<file path="src/rtl/multicycle_ctrl_if.sv">
// multicycle_ctrl_if: bundles the datapath-facing signals of the multicycle
// RV32I control FSM.
//   master modport : the controller (takes decode/status inputs, drives controls)
//   slave modport  : the datapath side (drives decode/status, takes controls)
// Signals:
//   opcode[6:0], funct3_0, zero, mem_ready   - status from the datapath
//   pc_write, ir_write, adr_src, mem_write,
//   reg_write, alu_src_a[1:0], alu_src_b[1:0],
//   alu_op[1:0], result_src[1:0]              - datapath controls
//   instr_done, illegal, state[STATE_W-1:0]   - status/debug from the controller
interface multicycle_ctrl_if #(
    parameter int unsigned STATE_W = 4
);
    logic [6:0]         opcode;
    logic               funct3_0;
    logic               zero;
    logic               mem_ready;
    logic               pc_write;
    logic               ir_write;
    logic               adr_src;
    logic               mem_write;
    logic               reg_write;
    logic [1:0]         alu_src_a;
    logic [1:0]         alu_src_b;
    logic [1:0]         alu_op;
    logic [1:0]         result_src;
    logic               instr_done;
    logic               illegal;
    logic [STATE_W-1:0] state;

    modport master (
        input  opcode, funct3_0, zero, mem_ready,
        output pc_write, ir_write, adr_src, mem_write, reg_write,
               alu_src_a, alu_src_b, alu_op, result_src,
               instr_done, illegal, state
    );

    modport slave (
        output opcode, funct3_0, zero, mem_ready,
        input  pc_write, ir_write, adr_src, mem_write, reg_write,
               alu_src_a, alu_src_b, alu_op, result_src,
               instr_done, illegal, state
    );
endinterface

</file>
<file path="src/rtl/multicycle_ctrl.sv">
// multicycle_ctrl: main control FSM of the multicycle RV32I core. Steps the
// shared PC/ALU/memory datapath through fetch, decode, execute, memory and
// writeback, one state per cycle, stalling on mem_ready and trapping
// unsupported opcodes in a sticky ILLEGAL state.
// Ports:
//   clk   - core clock, rising-edge
//   reset - synchronous active-high reset
//   ctl   - multicycle_ctrl_if.master (status in, datapath controls out,
//           sticky illegal flag and debug state out)
// STATE_W must be >= 4 so that all twelve state encodings are visible.
module multicycle_ctrl #(
    parameter int unsigned STATE_W = 4
) (
    input  logic              clk,
    input  logic              reset,
    multicycle_ctrl_if.master ctl
);

    typedef enum logic [3:0] {
        S_FETCH     = 4'd0,
        S_DECODE    = 4'd1,
        S_MEM_ADR   = 4'd2,
        S_MEM_READ  = 4'd3,
        S_MEM_WB    = 4'd4,
        S_MEM_WRITE = 4'd5,
        S_EXEC_R    = 4'd6,
        S_EXEC_I    = 4'd7,
        S_ALU_WB    = 4'd8,
        S_JAL       = 4'd9,
        S_BRANCH    = 4'd10,
        S_ILLEGAL   = 4'd11
    } state_t;

    localparam logic [6:0] OP_LOAD   = 7'b0000011;
    localparam logic [6:0] OP_STORE  = 7'b0100011;
    localparam logic [6:0] OP_R      = 7'b0110011;
    localparam logic [6:0] OP_I      = 7'b0010011;
    localparam logic [6:0] OP_JAL    = 7'b1101111;
    localparam logic [6:0] OP_BRANCH = 7'b1100011;

    state_t     state_q, state_d;
    logic       illegal_q, illegal_d;

    logic       pc_we, ir_we, mem_we, reg_we, done;
    logic       adr_sel;
    logic [1:0] src_a, src_b, op_sel, res_sel;

    always_ff @(posedge clk) begin
        if (reset) begin
            state_q   <= S_FETCH;
            illegal_q <= 1'b0;
        end else begin
            state_q   <= state_d;
            illegal_q <= illegal_d;
        end
    end

    always_comb begin
        state_d = state_q;
        pc_we   = 1'b0;
        ir_we   = 1'b0;
        mem_we  = 1'b0;
        reg_we  = 1'b0;
        done    = 1'b0;
        adr_sel = 1'b0;
        src_a   = 2'b00;
        src_b   = 2'b00;
        op_sel  = 2'b00;
        res_sel = 2'b00;

        case (state_q)
            S_FETCH: begin
                src_b   = 2'b10;
                res_sel = 2'b10;
                ir_we   = ctl.mem_ready;
                pc_we   = ctl.mem_ready;
                if (ctl.mem_ready) state_d = S_DECODE;
            end
            S_DECODE: begin
                src_a = 2'b01;
                src_b = 2'b01;
                case (ctl.opcode)
                    OP_LOAD, OP_STORE: state_d = S_MEM_ADR;
                    OP_R:              state_d = S_EXEC_R;
                    OP_I:              state_d = S_EXEC_I;
                    OP_JAL:            state_d = S_JAL;
                    OP_BRANCH:         state_d = S_BRANCH;
                    default:           state_d = S_ILLEGAL;
                endcase
            end
            S_MEM_ADR: begin
                src_a   = 2'b10;
                src_b   = 2'b01;
                state_d = (ctl.opcode == OP_LOAD) ? S_MEM_READ : S_MEM_WRITE;
            end
            S_MEM_READ: begin
                adr_sel = 1'b1;
                if (ctl.mem_ready) state_d = S_MEM_WB;
            end
            S_MEM_WB: begin
                res_sel = 2'b01;
                reg_we  = 1'b1;
                done    = 1'b1;
                state_d = S_FETCH;
            end
            S_MEM_WRITE: begin
                adr_sel = 1'b1;
                mem_we  = 1'b1;
                done    = ctl.mem_ready;
                if (ctl.mem_ready) state_d = S_FETCH;
            end
            S_EXEC_R: begin
                src_a   = 2'b10;
                op_sel  = 2'b10;
                state_d = S_ALU_WB;
            end
            S_EXEC_I: begin
                src_a   = 2'b10;
                src_b   = 2'b01;
                op_sel  = 2'b10;
                state_d = S_ALU_WB;
            end
            S_ALU_WB: begin
                reg_we  = 1'b1;
                done    = 1'b1;
                state_d = S_FETCH;
            end
            S_JAL: begin
                src_a   = 2'b01;
                src_b   = 2'b10;
                pc_we   = 1'b1;
                state_d = S_ALU_WB;
            end
            S_BRANCH: begin
                src_a   = 2'b10;
                op_sel  = 2'b01;
                // bne inverts the sense of the zero flag
                pc_we   = ctl.zero ^ ctl.funct3_0;
                done    = 1'b1;
                state_d = S_FETCH;
            end
            default: begin
                // ILLEGAL and any unused encoding: park with everything off
                state_d = S_ILLEGAL;
            end
        endcase

        illegal_d = illegal_q | (state_d == S_ILLEGAL);
    end

    // Enables are squashed while reset is high so an abandoned instruction
    // cannot write anything in the reset cycle.
    assign ctl.pc_write   = pc_we  & ~reset;
    assign ctl.ir_write   = ir_we  & ~reset;
    assign ctl.mem_write  = mem_we & ~reset;
    assign ctl.reg_write  = reg_we & ~reset;
    assign ctl.instr_done = done   & ~reset;
    assign ctl.adr_src    = adr_sel;
    assign ctl.alu_src_a  = src_a;
    assign ctl.alu_src_b  = src_b;
    assign ctl.alu_op     = op_sel;
    assign ctl.result_src = res_sel;
    assign ctl.illegal    = illegal_q;
    assign ctl.state      = STATE_W'(state_q);

endmodule
</file>
<file path="src/flat_wrapper.sv">
// flat-port wrapper written by rule: the top's interface ports become plain ports
module multicycle_ctrl_flat 
#(
    parameter int unsigned STATE_W = 4
)
  (clk, reset, ctl_opcode, ctl_funct3_0, ctl_zero, ctl_mem_ready, ctl_pc_write, ctl_ir_write, ctl_adr_src, ctl_mem_write, ctl_reg_write, ctl_alu_src_a, ctl_alu_src_b, ctl_alu_op, ctl_result_src, ctl_instr_done, ctl_illegal, ctl_state);
  multicycle_ctrl_if #(.STATE_W(STATE_W)) ctl_i ();
  input  logic clk;
  input  logic reset;
  input wire logic [$bits(ctl_i.opcode)-1:0] ctl_opcode;
  input wire logic [$bits(ctl_i.funct3_0)-1:0] ctl_funct3_0;
  input wire logic [$bits(ctl_i.zero)-1:0] ctl_zero;
  input wire logic [$bits(ctl_i.mem_ready)-1:0] ctl_mem_ready;
  output wire logic [$bits(ctl_i.pc_write)-1:0] ctl_pc_write;
  output wire logic [$bits(ctl_i.ir_write)-1:0] ctl_ir_write;
  output wire logic [$bits(ctl_i.adr_src)-1:0] ctl_adr_src;
  output wire logic [$bits(ctl_i.mem_write)-1:0] ctl_mem_write;
  output wire logic [$bits(ctl_i.reg_write)-1:0] ctl_reg_write;
  output wire logic [$bits(ctl_i.alu_src_a)-1:0] ctl_alu_src_a;
  output wire logic [$bits(ctl_i.alu_src_b)-1:0] ctl_alu_src_b;
  output wire logic [$bits(ctl_i.alu_op)-1:0] ctl_alu_op;
  output wire logic [$bits(ctl_i.result_src)-1:0] ctl_result_src;
  output wire logic [$bits(ctl_i.instr_done)-1:0] ctl_instr_done;
  output wire logic [$bits(ctl_i.illegal)-1:0] ctl_illegal;
  output wire logic [$bits(ctl_i.state)-1:0] ctl_state;
  assign ctl_i.opcode = ctl_opcode;
  assign ctl_i.funct3_0 = ctl_funct3_0;
  assign ctl_i.zero = ctl_zero;
  assign ctl_i.mem_ready = ctl_mem_ready;
  assign ctl_pc_write = ctl_i.pc_write;
  assign ctl_ir_write = ctl_i.ir_write;
  assign ctl_adr_src = ctl_i.adr_src;
  assign ctl_mem_write = ctl_i.mem_write;
  assign ctl_reg_write = ctl_i.reg_write;
  assign ctl_alu_src_a = ctl_i.alu_src_a;
  assign ctl_alu_src_b = ctl_i.alu_src_b;
  assign ctl_alu_op = ctl_i.alu_op;
  assign ctl_result_src = ctl_i.result_src;
  assign ctl_instr_done = ctl_i.instr_done;
  assign ctl_illegal = ctl_i.illegal;
  assign ctl_state = ctl_i.state;
  multicycle_ctrl #(.STATE_W(STATE_W)) u_core (.clk(clk), .reset(reset), .ctl(ctl_i));
endmodule
</file>
<file path="config.mk">
export PLATFORM = asap7
export DESIGN_NAME = multicycle_ctrl_flat
export DESIGN_NICKNAME = d
export VERILOG_FILES = /design/src/rtl/multicycle_ctrl_if.sv /design/src/rtl/multicycle_ctrl.sv /design/src/flat_wrapper.sv
export SDC_FILE = /design/constraint.sdc
export NUM_CORES = 1
export LEC_CHECK = 0
export BUFFER_PORTS_ARGS = -buffer_cell BUFx2_ASAP7_75t_R
export CORE_MARGIN = 1
export CORE_UTILIZATION = 35
export CORNER = TC
export DETAILED_ROUTE_END_ITERATION = 16
export MAX_ROUTING_LAYER = M5
export PLACE_DENSITY = 0.63
export SLEW_MARGIN = 5
export SYNTH_ARGS = -nofsm -noshare
export SYNTH_HDL_FRONTEND = slang
export SYNTH_SLANG_ARGS = --single-unit
export TNS_END_PERCENT = 1
</file>
<file path="constraint.sdc">
# times in ps, capacitances in fF
create_clock -name clk -period 373 [get_ports clk]
set_input_delay 111.9 -clock clk [delete_from_list [all_inputs] [get_ports clk]]
set_output_delay 111.9 -clock clk [all_outputs]
set_load 0.5 [all_outputs]
</file>
Word level (Yosys, flattened, before mapping):

Index checks and enable logic that the tools add are counted.

* register bits: 5
* bits in latches: 0
* bits in writable memories: 0
* memory bits (read-only): 0
* input bits: 12
* output and inout port bits: 19
* logic and storage cells: 54
* memories kept: 0

* add/subtract/negate cells: 0
* $mul: 0
* divide/modulo/power cells: 0
* magnitude comparators: 0
* equality and inequality tests: 17
* shift operators: 0
* multiplexer cells: 16
* bitwise gates (word level): 8
* reductions and logical operators: 11

Operators with widths (count)
* case mux 4 bit (7 select lines): 1
* case mux 4 bit (5 select lines): 1
* == test 4 x 3 -> 1 bit, second input constant: 4
* == test 4 bit, second input constant: 4
* case mux 2 bit (2 select lines): 4
* == test 7 x 6 -> 1 bit, second input constant: 2
* == test 7 bit, second input constant: 2
* 2-to-1 mux 4 bit: 3
* OR reduction 2 bit: 6
* OR reduction 3 bit: 3
* == test 4 x 2 -> 1 bit, second input constant: 2
* == test 7 x 2 -> 1 bit, second input constant: 1
* == test 7 x 5 -> 1 bit, second input constant: 1
* bitwise AND 1 bit: 5
* == test 4 x 1 -> 1 bit, second input constant: 1
* logical NOT 4 bit: 1
* 2-to-1 mux 1 bit: 4
* OR reduction 4 bit: 1
* 2-to-1 mux 3 bit: 1
* case mux 1 bit (3 select lines): 1
* case mux 1 bit (2 select lines): 1
* NOT 1 bit: 1
* OR 1 bit: 1
* XOR 1 bit: 1

Logic depth before layout (Yosys ltp):

Gate-level depths: netlist of run 1.

* depth after elaboration: 6
* mapped depth: 6
* mapped depth without buffers: 5

Least setup slack after synthesis of run 1:

No wires, ideal clock.

* path type: reg-to-output
* from: reg u_core.state_q[0] (netlist: u_core.ctl.state[0])
* to: out ctl_instr_done
* arrival: 188.6 ps
* required time: 261.1 ps
* path slack: 72.5 ps
* stages on the path, launching flop included: 6
* buffers on the path: 2
* cell sequence: DFFHQNx1 -> BUFx2 -> BUFx2 -> OA211x2 -> AO32x1 -> AND2x2

* longest elaborated chain between the ends: 4
* elaborated cells between the ends (all ways): 7
* those cells by class: eq/ne: 4; mux: 1; bitwise: 1; reduce/logical: 1

Ends and longest elaborated chain
* from (decl): RTL line multicycle_ctrl.sv:41 `state_t state_q, state_d;`
* from (signal assigned): RTL line multicycle_ctrl.sv:53 `state_q <= state_d;`
* == test 4 x 3 -> 1 bit or == test 4 bit (tied branches): RTL line multicycle_ctrl.sv:71 `case (state_q)`
* OR reduction 3 bit (no line)
* case mux 1 bit (2 select lines) (*): RTL line multicycle_ctrl.sv:71
* bitwise AND 1 bit (*): RTL line multicycle_ctrl.sv:157 `assign ctl.instr_done = done & ~reset;`
* to (decl): RTL line flat_wrapper.sv:23 `output wire logic [$bits(ctl_i.instr_done)-1:0] ctl_instr_done;`

Mark *: on every way between the ends. The rest lies on a longest branch, timed or not.

Worst setup path in the final report of run 1:

* from: reg u_core.state_q[2] (netlist: u_core.ctl.state[2])
* to: out ctl_pc_write

* longest elaborated chain between the ends: 3
* elaborated cells between the ends (all ways): 5
* those cells by class: eq/ne: 2; mux: 1; bitwise: 1; reduce/logical: 1

Ends and longest elaborated chain
* == test 4 bit or logical NOT 4 bit (tied branches): RTL line multicycle_ctrl.sv:71
* case mux 1 bit (3 select lines) (*): RTL line multicycle_ctrl.sv:71
* bitwise AND 1 bit (*): RTL line multicycle_ctrl.sv:153 `assign ctl.pc_write = pc_we & ~reset;`
* to (decl): RTL line flat_wrapper.sv:14 `output wire logic [$bits(ctl_i.pc_write)-1:0] ctl_pc_write;`

Marked as above.

==> results.sh, run 1 <==
export IMPL_n_fill_cell=162
export IMPL_initial_core_util=0.380
export IMPL_p_total_uw=97.0
export IMPL_drt_iter0_drc=13
export IMPL_power_density_nw_per_um2=7530
export IMPL_max_stage_delay_ps=78
export IMPL_fin_nets=136
export IMPL_gr_total_overflow=0
export IMPL_status="complete, no violations"
export IMPL_tritoncts="built"
export IMPL_hold_depth=1
export IMPL_clkLatencyLatePin_ps=35
export IMPL_cp_slowest_cell="DFFHQNx1"
export IMPL_yosysUniqueCellTypes=27
export IMPL_synthAdderAreaFrac=0.0139
export IMPL_wl_per_cell_um=1.40
export IMPL_syn_area_um2=9.46
export IMPL_worstPathArrival_ps=248
export IMPL_ctsResizeCount=0
export IMPL_numPlacedInstances=155
export IMPL_dieHeight_um=7.20
export IMPL_dpl_hpwl_um=185
export IMPL_syn_avg_cell_area_um2=0.105
export IMPL_clock_skew_ps=1.68
export IMPL_crit_chain="NAND2x1 -> NOR2x1 -> AO22x1 -> OA21x2 -> BUFx2"
export IMPL_top_layer_used="M5"
export IMPL_synth_compound_area_frac=0.236
export IMPL_slew_violations=0
export IMPL_final_layout_size_suffix_gt1_frac=0.496
export IMPL_tns_ps=0
export IMPL_synth_xor_area_frac=0.0678
export IMPL_clk_path_buf_depth=2
export IMPL_cts_root_buf="BUFx2"
export IMPL_holdCritPathClass="flop to flop"
export IMPL_dieArea_um2=51.8
export IMPL_num_antenna_cells=0
export IMPL_ys_warn_count=1
export IMPL_yosys_area_share_simple=0.387
export IMPL_worstSetupEndpointType="primary output"
export IMPL_grt_pass1_wl_um=378
export IMPL_die_w_um=7.20
export IMPL_crit_type="flop to primary output"
export IMPL_cts_buffers=3
export IMPL_wl_m2_um=95
export IMPL_synth_seq_cells=5
export IMPL_tightest_slew_ps=77.9
export IMPL_via_per_inst=5.70
export IMPL_postCtsSetupBuffers=0
export IMPL_syn_num_nets=102
export IMPL_post_route_period_util=0.966
export IMPL_rsz0062_at_grt="false"
export IMPL_gp_congestion=0.525
export IMPL_cts_max_level=1
export IMPL_final_cells=159
export IMPL_synth_comb_area_leader="simple AND/OR/NAND/NOR gates"
export IMPL_fmax_mhz=2780
export IMPL_hp_start="u_core.ctl.illegal$_SDFF_PP0_"
export IMPL_r2r_slack_ps=97
export IMPL_p_leak_nw=11.9
export IMPL_netlist_instances=90
export IMPL_startpoint="u_core.ctl.state[2]$_SDFF_PP0_"
export IMPL_ys_seq_area_frac=0.154
export IMPL_boundaryPins=31
export IMPL_synth_area_leaders="DFFHQNx1, AND4x1, AO21x1"
export IMPL_startpoint_type="flop"
export IMPL_worstRegToRegCells=6
export IMPL_core_um2=24.9
export IMPL_post_dp_cell_area_um2=12.6
export IMPL_synth_top_area_frac=0.154
export IMPL_track_usage=0.0726
export IMPL_layout_common_cells="BUFx2, INVx1, AO21x1"
export IMPL_utilization=0.516
export IMPL_final_area_um2=12.9
export IMPL_first_pass_iters=2
export IMPL_grt_pass1_vias=860
export IMPL_finalHoldViolCount=0
export IMPL_areaGrowthSynthToFinish_pct=36.1
export IMPL_relSlewSlack=0.757
export IMPL_wl_m4_um=17
export IMPL_cp_required_ps=261
export IMPL_reg2reg_to="u_core.ctl.illegal$_SDFF_PP0_"
export IMPL_grt_max_degree=11
export IMPL_finalSetupViolations=0
export IMPL_drc=0
export IMPL_layout_commonest_cell="BUFx2"
export IMPL_num_rows=18
export IMPL_critPathMaxFanout=8
export IMPL_worstReg2RegStart="u_core.ctl.state[1]$_SDFF_PP0_"
export IMPL_cap_violations=0
export IMPL_period_needed_ps=360
export IMPL_clkSlewWorstSetupHoldPaths_ps=12
export IMPL_portBuffers=30
export IMPL_vias=907
export IMPL_finalWirelength_um=223
export IMPL_cts_hold_fix_buffers=0
export IMPL_clock_sinks=5
export IMPL_whs_endpoint="u_core.ctl.illegal$_SDFF_PP0_"
export IMPL_dr_wl_m3_um=102
export IMPL_drtAntennaViolNets=0
export IMPL_max_vdd_ir_drop_v=0.00251
export IMPL_yosys_area_top_type="DFFHQNx1"
[synth_stat cells]
cell / count
AO22x1: 1
OAI22x1: 1
NAND2x1: 6
OR3x1: 6
XOR2x2: 2
AND4x2: 1
DFFHQNx1: 5
OA21x2: 4
AND4x1: 7
INVx3: 2
MAJx2: 1
AO33x2: 1
NOR2x1: 6
AND2x2: 3
AND3x1: 5
AO32x1: 2
OR5x1: 2
BUFx2: 6
INVx1: 8
INVx2: 2
OR4x1: 2
AO21x1: 8
XNOR2x2: 2
OAI21x1: 2
OA211x2: 2
BUFx6f: 2
AND5x1: 1
[routing by layer]
metal / global-route usage / vias to the layer above
M1: - / 388
M2: 0.132 / 458
M3: 0.106 / 53
M4: 0.0139 / 8
M5: 0.0193 / 0
M6: - / 0
M7: - / -
[cell families after synthesis]
kind of cell | count (synthesis)
simple gates | 39
xor+xnor | 4
compound gates | 21
flops | 5
buf+inv | 20
fa+ha+maj | 1
[power by group]
group	internal, mW	leakage [nW]	switching, mW
clock network	0.0107	0.273	0.00646
registers	0.0196	1.11	0.00421
logic	0.0304	10.5	0.0256
[through the flow]
step	setup WS, ps	hold WS [ps]
4_1_cts	12.6	52.3
5_1_grt	2.65	54.2
6_report	12.6	52.5
2_1_floorplan	72.5	50.0
3_3_place_gp	34.4	51.9
3_5_place_dp	33.4	52.3
[worst max-delay path, delay by kind of cell (launching register included)]
family	cells	cell delay (ps)
AND/OR/NAND/NOR	2	59
AO/OA/AOI/OAI	2	58
buffers and inverters	1	18
flip-flops	1	78
[area by class of cell]
class	instances	area (um^2)	area share
inverter	12	0.612	0.0476
sequential	5	1.46	0.113
timing repair buffer	37	2.80	0.217
multi-input combinational	65	6.66	0.518
clock buffer	4	0.292	0.0227
tap	36	1.05	0.0815
[worst max path at each step]
| stage | endpoint | slack [ps] |
|---|---|---|
| final | ctl_pc_write | 13 |
| after global routing | ctl_pc_write | 3 |
| after CTS | ctl_pc_write | 13 |
| after detailed placement | ctl_mem_write | 33 |
| after global placement | ctl_mem_write | 34 |
| after floorplan | ctl_instr_done | 73 |
[registers in the layout, indices dropped and copies added, names as in the netlist]
signal	cells
u_core.ctl.state	4
u_core.ctl.illegal	1
No activity file was read; power rests on OpenSTA's default activity.
==> run 2, diff against run 1 <==
--- a/config.mk
+++ b/config.mk
@@ -6,12 +6,13 @@
 export NUM_CORES = 1
 export LEC_CHECK = 0
 export BUFFER_PORTS_ARGS = -buffer_cell BUFx2_ASAP7_75t_R
-export CORE_MARGIN = 1
+export CORE_MARGIN = 1.5
 export CORE_UTILIZATION = 35
 export CORNER = TC
 export DETAILED_ROUTE_END_ITERATION = 16
+export GPL_TIMING_DRIVEN = 0
 export MAX_ROUTING_LAYER = M5
-export PLACE_DENSITY = 0.63
+export PLACE_DENSITY = 0.65
 export SLEW_MARGIN = 5
 export SYNTH_ARGS = -nofsm -noshare
 export SYNTH_HDL_FRONTEND = slang
==> constraint.sdc (replaced) <==
# times in ps, capacitances in fF
create_clock -name clk -period 302 [get_ports clk]
set_input_delay 90.6 -clock clk [delete_from_list [all_inputs] [get_ports clk]]
set_output_delay 90.6 -clock clk [all_outputs]
set_load 0.5 [all_outputs]
==> results.sh, run 2 (synthesized netlist as in run 1, its figures left out) <==
export IMPL_rsz0062_at_grt="true"
export IMPL_layout_common_cells="BUFx2, BUFx3, INVx1, AO21x1"
export IMPL_cap_violations=0
export IMPL_dieHeight_um=8.20
export IMPL_holdCritPathClass="flop to flop"
export IMPL_power_density_nw_per_um2=9610
export IMPL_startpoint_type="flop"
export IMPL_p_total_uw=144
export IMPL_multi_input_area_um2=6.84
export IMPL_layout_setup_ws_ps=-15.8
export IMPL_drt_iter0_drc=6
export IMPL_slew_violations=0
export IMPL_fin_nets=148
export IMPL_clkSlewWorstSetupHoldPaths_ps=13
export IMPL_dpl_hpwl_um=195
export IMPL_die_w_um=8.20
export IMPL_tns_ps=-59.2
export IMPL_worstPathArrival_ps=227
export IMPL_layout_commonest_cell="BUFx2"
export IMPL_boundaryPins=31
export IMPL_period_needed_ps=318
export IMPL_drtAntennaViolNets=0
export IMPL_n_fill_cell=168
export IMPL_portBuffers=30
export IMPL_cts_hold_fix_buffers=0
export IMPL_largest_reg_flops=4
export IMPL_grt_max_degree=11
export IMPL_post_dp_cell_area_um2=12.7
export IMPL_tightest_slew_ps=44.5
export IMPL_crit_type="flop to primary output"
export IMPL_areaGrowthSynthToFinish_pct=58.6
export IMPL_first_pass_iters=2
export IMPL_finalWirelength_um=265
export IMPL_seq_area_um2=1.47
export IMPL_grt_pass1_wl_um=433
export IMPL_failed_checks="setup timing"
export IMPL_critPathMaxFanout=4
export IMPL_grt_pass1_vias=968
export IMPL_finalHoldViolCount=0
export IMPL_max_vdd_ir_drop_v=0.00306
export IMPL_initial_core_util=0.376
export IMPL_final_area_um2=15.0
export IMPL_relSlewSlack=0.861
export IMPL_num_rows=18
export IMPL_hp_start="u_core.ctl.illegal$_SDFF_PP0_"
export IMPL_worstSetupEndpointType="primary output"
export IMPL_cts_buffers=3
export IMPL_via_per_inst=5.85
export IMPL_post_route_period_util=1.05
export IMPL_startpoint="u_core.ctl.state[0]$_SDFF_PP0_"
export IMPL_tritoncts="built"
export IMPL_vias=1001
export IMPL_clk_path_buf_depth=2
export IMPL_clock_skew_ps=1.83
export IMPL_worstReg2RegStart="u_core.ctl.state[1]$_SDFF_PP0_"
export IMPL_drc=0
export IMPL_wl_per_cell_um=1.55
export IMPL_status="complete, but fails checks"
export IMPL_utilization=0.595
export IMPL_cp_required_ps=211
export IMPL_gr_total_overflow=0
export IMPL_p_leak_nw=16.7
export IMPL_num_antenna_cells=0
export IMPL_cts_root_buf="BUFx2"
export IMPL_fmax_mhz=3150
export IMPL_dieArea_um2=67.2
export IMPL_cts_max_level=1
export IMPL_core_um2=25.2
export IMPL_clock_sinks=5
export IMPL_clkLatencyLatePin_ps=36
export IMPL_gp_congestion=0.561
export IMPL_track_usage=0.0631
export IMPL_finalSetupViolations=6
export IMPL_final_layout_size_suffix_gt1_frac=0.570
[run 2: changes by cell type in the layout (fill, tap and decap cells not counted), sizes merged]
cell  change
BUF      +12
[run 2: what timing repair did]
item                       CTS  global route
pin swaps                    8             1
resized for setup           26             6
setup endpoints to repair    9             6
setup buffers               12             0
[run 2: path summary, 6_finish.rpt]
| path | endpoint | slack [ps] | depth (start not counted) |
|---|---|---|---|
| max | ctl_instr_done | -16 | 6 |
| min | u_core.ctl.illegal$_SDFF_PP0_ | 53 | 1 |
| max reg2reg | u_core.ctl.illegal$_SDFF_PP0_ | 39 | 6 |
| min reg2reg | u_core.ctl.illegal$_SDFF_PP0_ | 53 | 1 |
[run 2: layout make-up]
cell class	instances	area share
multi-input cells	65	0.456
repair buffers	42	0.228
flip-flops and latches	5	0.0982
plain buffers	7	0.0836
well taps	36	0.0700
inverters	12	0.0447
clock buffers	4	0.0194
[run 2: worst max-delay path, stage by stage (launching register included)]
cell and delay (ps):
DFFHQNx1 52, BUFx6f 24, BUFx12f 18, OA211x2 30
AO32x1 30, AND2x2 19, BUFx2 18
[run 2: stage by stage]
stage                     instances  hold WS, ps  setup slack [ps]
after floorplan                  90         50.0              22.8
after global placement          156         51.9             -6.20
after detailed placement        156         52.2             -5.66
after CTS                       171         52.4             -15.1
after global routing            171         54.4             -21.6
final                           171         52.9             -15.8
[run 2: per-layer routing]
layer	track usage	wire, um
M6	-	0
M4	0.0163	20
M2	0.105	115
M5	0.0191	9
M7	-	0
M3	0.0958	121
[run 2: power by group]
group	internal [mW]	switching, mW
Combinational	0.0551	0.0409
Clock	0.0132	0.00826
Sequential	0.0243	0.00234
Total	0.0927	0.0515
==> run 3, diff against run 2 <==
--- a/config.mk
+++ b/config.mk
@@ -13,6 +13,7 @@
 export GPL_TIMING_DRIVEN = 0
 export MAX_ROUTING_LAYER = M5
 export PLACE_DENSITY = 0.65
+export SKIP_CTS_REPAIR_TIMING = 1
 export SLEW_MARGIN = 5
 export SYNTH_ARGS = -nofsm -noshare
 export SYNTH_HDL_FRONTEND = slang
==> results.sh, run 3 (synthesized netlist as in run 1, its figures left out) <==
export IMPL_layout_common_cells="BUFx2, BUFx3, AO21x1"
export IMPL_p_total_uw=145
export IMPL_gp_congestion=0.561
export IMPL_reg2reg_to="u_core.ctl.illegal$_SDFF_PP0_"
export IMPL_rsz0062_at_grt="true"
export IMPL_first_pass_iters=3
export IMPL_fmax_mhz=3140
export IMPL_finalHoldViolCount=0
export IMPL_final_area_um2=15.4
export IMPL_initial_core_util=0.376
export IMPL_drc=0
export IMPL_crit_type="flop to primary output"
export IMPL_dieArea_um2=67.2
export IMPL_die_w_um=8.20
export IMPL_r2r_slack_ps=41
export IMPL_post_route_period_util=1.05
export IMPL_startpoint="u_core.ctl.state[0]$_SDFF_PP0_"
export IMPL_worstSetupEndpointType="primary output"
export IMPL_portBuffers=30
export IMPL_cts_root_buf="BUFx2"
export IMPL_worstRegToRegCells=6
export IMPL_finalWirelength_um=260
export IMPL_grt_max_degree=11
export IMPL_status="complete, but fails checks"
export IMPL_hp_start="u_core.ctl.illegal$_SDFF_PP0_"
export IMPL_critPathMaxFanout=6
export IMPL_grt_pass1_wl_um=405
export IMPL_clock_sinks=5
export IMPL_clkSlewWorstSetupHoldPaths_ps=12
export IMPL_holdCritPathClass="flop to flop"
export IMPL_final_layout_size_suffix_gt1_frac=0.590
export IMPL_whs_endpoint="u_core.ctl.illegal$_SDFF_PP0_"
export IMPL_dpl_hpwl_um=195
export IMPL_max_vdd_ir_drop_v=0.00322
export IMPL_finalSetupViolations=8
export IMPL_num_rows=18
export IMPL_power_density_nw_per_um2=9430
export IMPL_numPlacedInstances=156
export IMPL_dieHeight_um=8.20
export IMPL_vias=1023
export IMPL_worstPathArrival_ps=228
export IMPL_wl_m4_um=25
export IMPL_startpoint_type="flop"
export IMPL_boundaryPins=31
export IMPL_worstReg2RegStart="u_core.ctl.state[1]$_SDFF_PP0_"
export IMPL_fin_nets=152
export IMPL_layout_setup_ws_ps=-16.5
export IMPL_hold_ws_ps=52.9
export IMPL_period_needed_ps=319
export IMPL_num_antenna_cells=0
export IMPL_track_usage=0.0590
export IMPL_wl_m2_um=113
export IMPL_cp_required_ps=211
export IMPL_tritoncts="built"
export IMPL_dr_wl_m3_um=112
export IMPL_clk_path_buf_depth=2
export IMPL_wl_per_cell_um=1.49
export IMPL_clock_skew_ps=1.73
export IMPL_largest_reg_flops=4
export IMPL_cts_buffers=3
export IMPL_drt_iter0_drc=17
export IMPL_failed_checks="setup timing"
export IMPL_clkLatencyLatePin_ps=36
export IMPL_cap_violations=0
export IMPL_p_leak_nw=17.7
export IMPL_tightest_slew_ps=43.5
export IMPL_core_um2=25.2
export IMPL_slew_violations=0
export IMPL_gr_total_overflow=0
export IMPL_post_dp_cell_area_um2=12.7
export IMPL_via_per_inst=5.85
export IMPL_drtAntennaViolNets=0
export IMPL_layout_commonest_cell="BUFx2"
export IMPL_hold_depth=1
export IMPL_areaGrowthSynthToFinish_pct=62.7
export IMPL_relSlewSlack=0.864
export IMPL_cts_max_level=1
export IMPL_grt_pass1_vias=887
export IMPL_final_cells=175
[run 3: cell count changes in the layout (fill, tap and decap cells not counted), sizes merged]
cell / delta
BUF: +4
[run 3: worst max path at each step]
stage / cells after the start / endpoint / slack (ps)
3_3_place_gp: 5 / ctl_instr_done / -6
6_report: 6 / ctl_instr_done / -17
3_5_place_dp: 5 / ctl_instr_done / -6
2_1_floorplan: 5 / ctl_instr_done / 23
4_1_cts: 6 / ctl_instr_done / -44
5_1_grt: 5 / ctl_pc_write / -22
[run 3: cell type report]
class | count | area (um^2)
Fill cell | 161 | 9.80
Multi-Input combinational cell | 65 | 6.84
Timing Repair Buffer | 46 | 3.82
Sequential cell | 5 | 1.47
Buffer | 7 | 1.25
Tap cell | 36 | 1.05
Inverter | 12 | 0.671
Clock buffer | 4 | 0.292
[run 3: critical path: stages (launching register included)]
cell,delay [ps]
DFFHQNx1,52
BUFx6f,24
BUFx12f,19
OA211x2,30
AO32x1,30
AND2x2,19
BUFx3,16
[run 3: layer usage]
layer | part of all wire | GRT usage | vias to the layer above
M7 | 0 | - | -
M6 | 0 | - | 0
M5 | 0.031 | 0.0197 | 0
M4 | 0.096 | 0.0176 | 10
M3 | 0.43 | 0.0778 | 66
M2 | 0.43 | 0.108 | 527
M1 | - | - | 420
[run 3: through the flow]
stage          TNS (ps)   util  worst slack, ps
6_report          -74.7  0.611            -16.5
5_1_grt            -124  0.611            -21.6
3_5_place_dp      -10.8  0.504            -5.66
3_3_place_gp      -11.4  0.504            -6.20
4_1_cts            -199  0.516            -43.6
2_1_floorplan         0      -             22.8
[run 3: where the power goes]
group | internal, mW | switching (mW)
clock network | 0.0132 | 0.00819
registers | 0.0243 | 0.00235
logic | 0.0566 | 0.0405
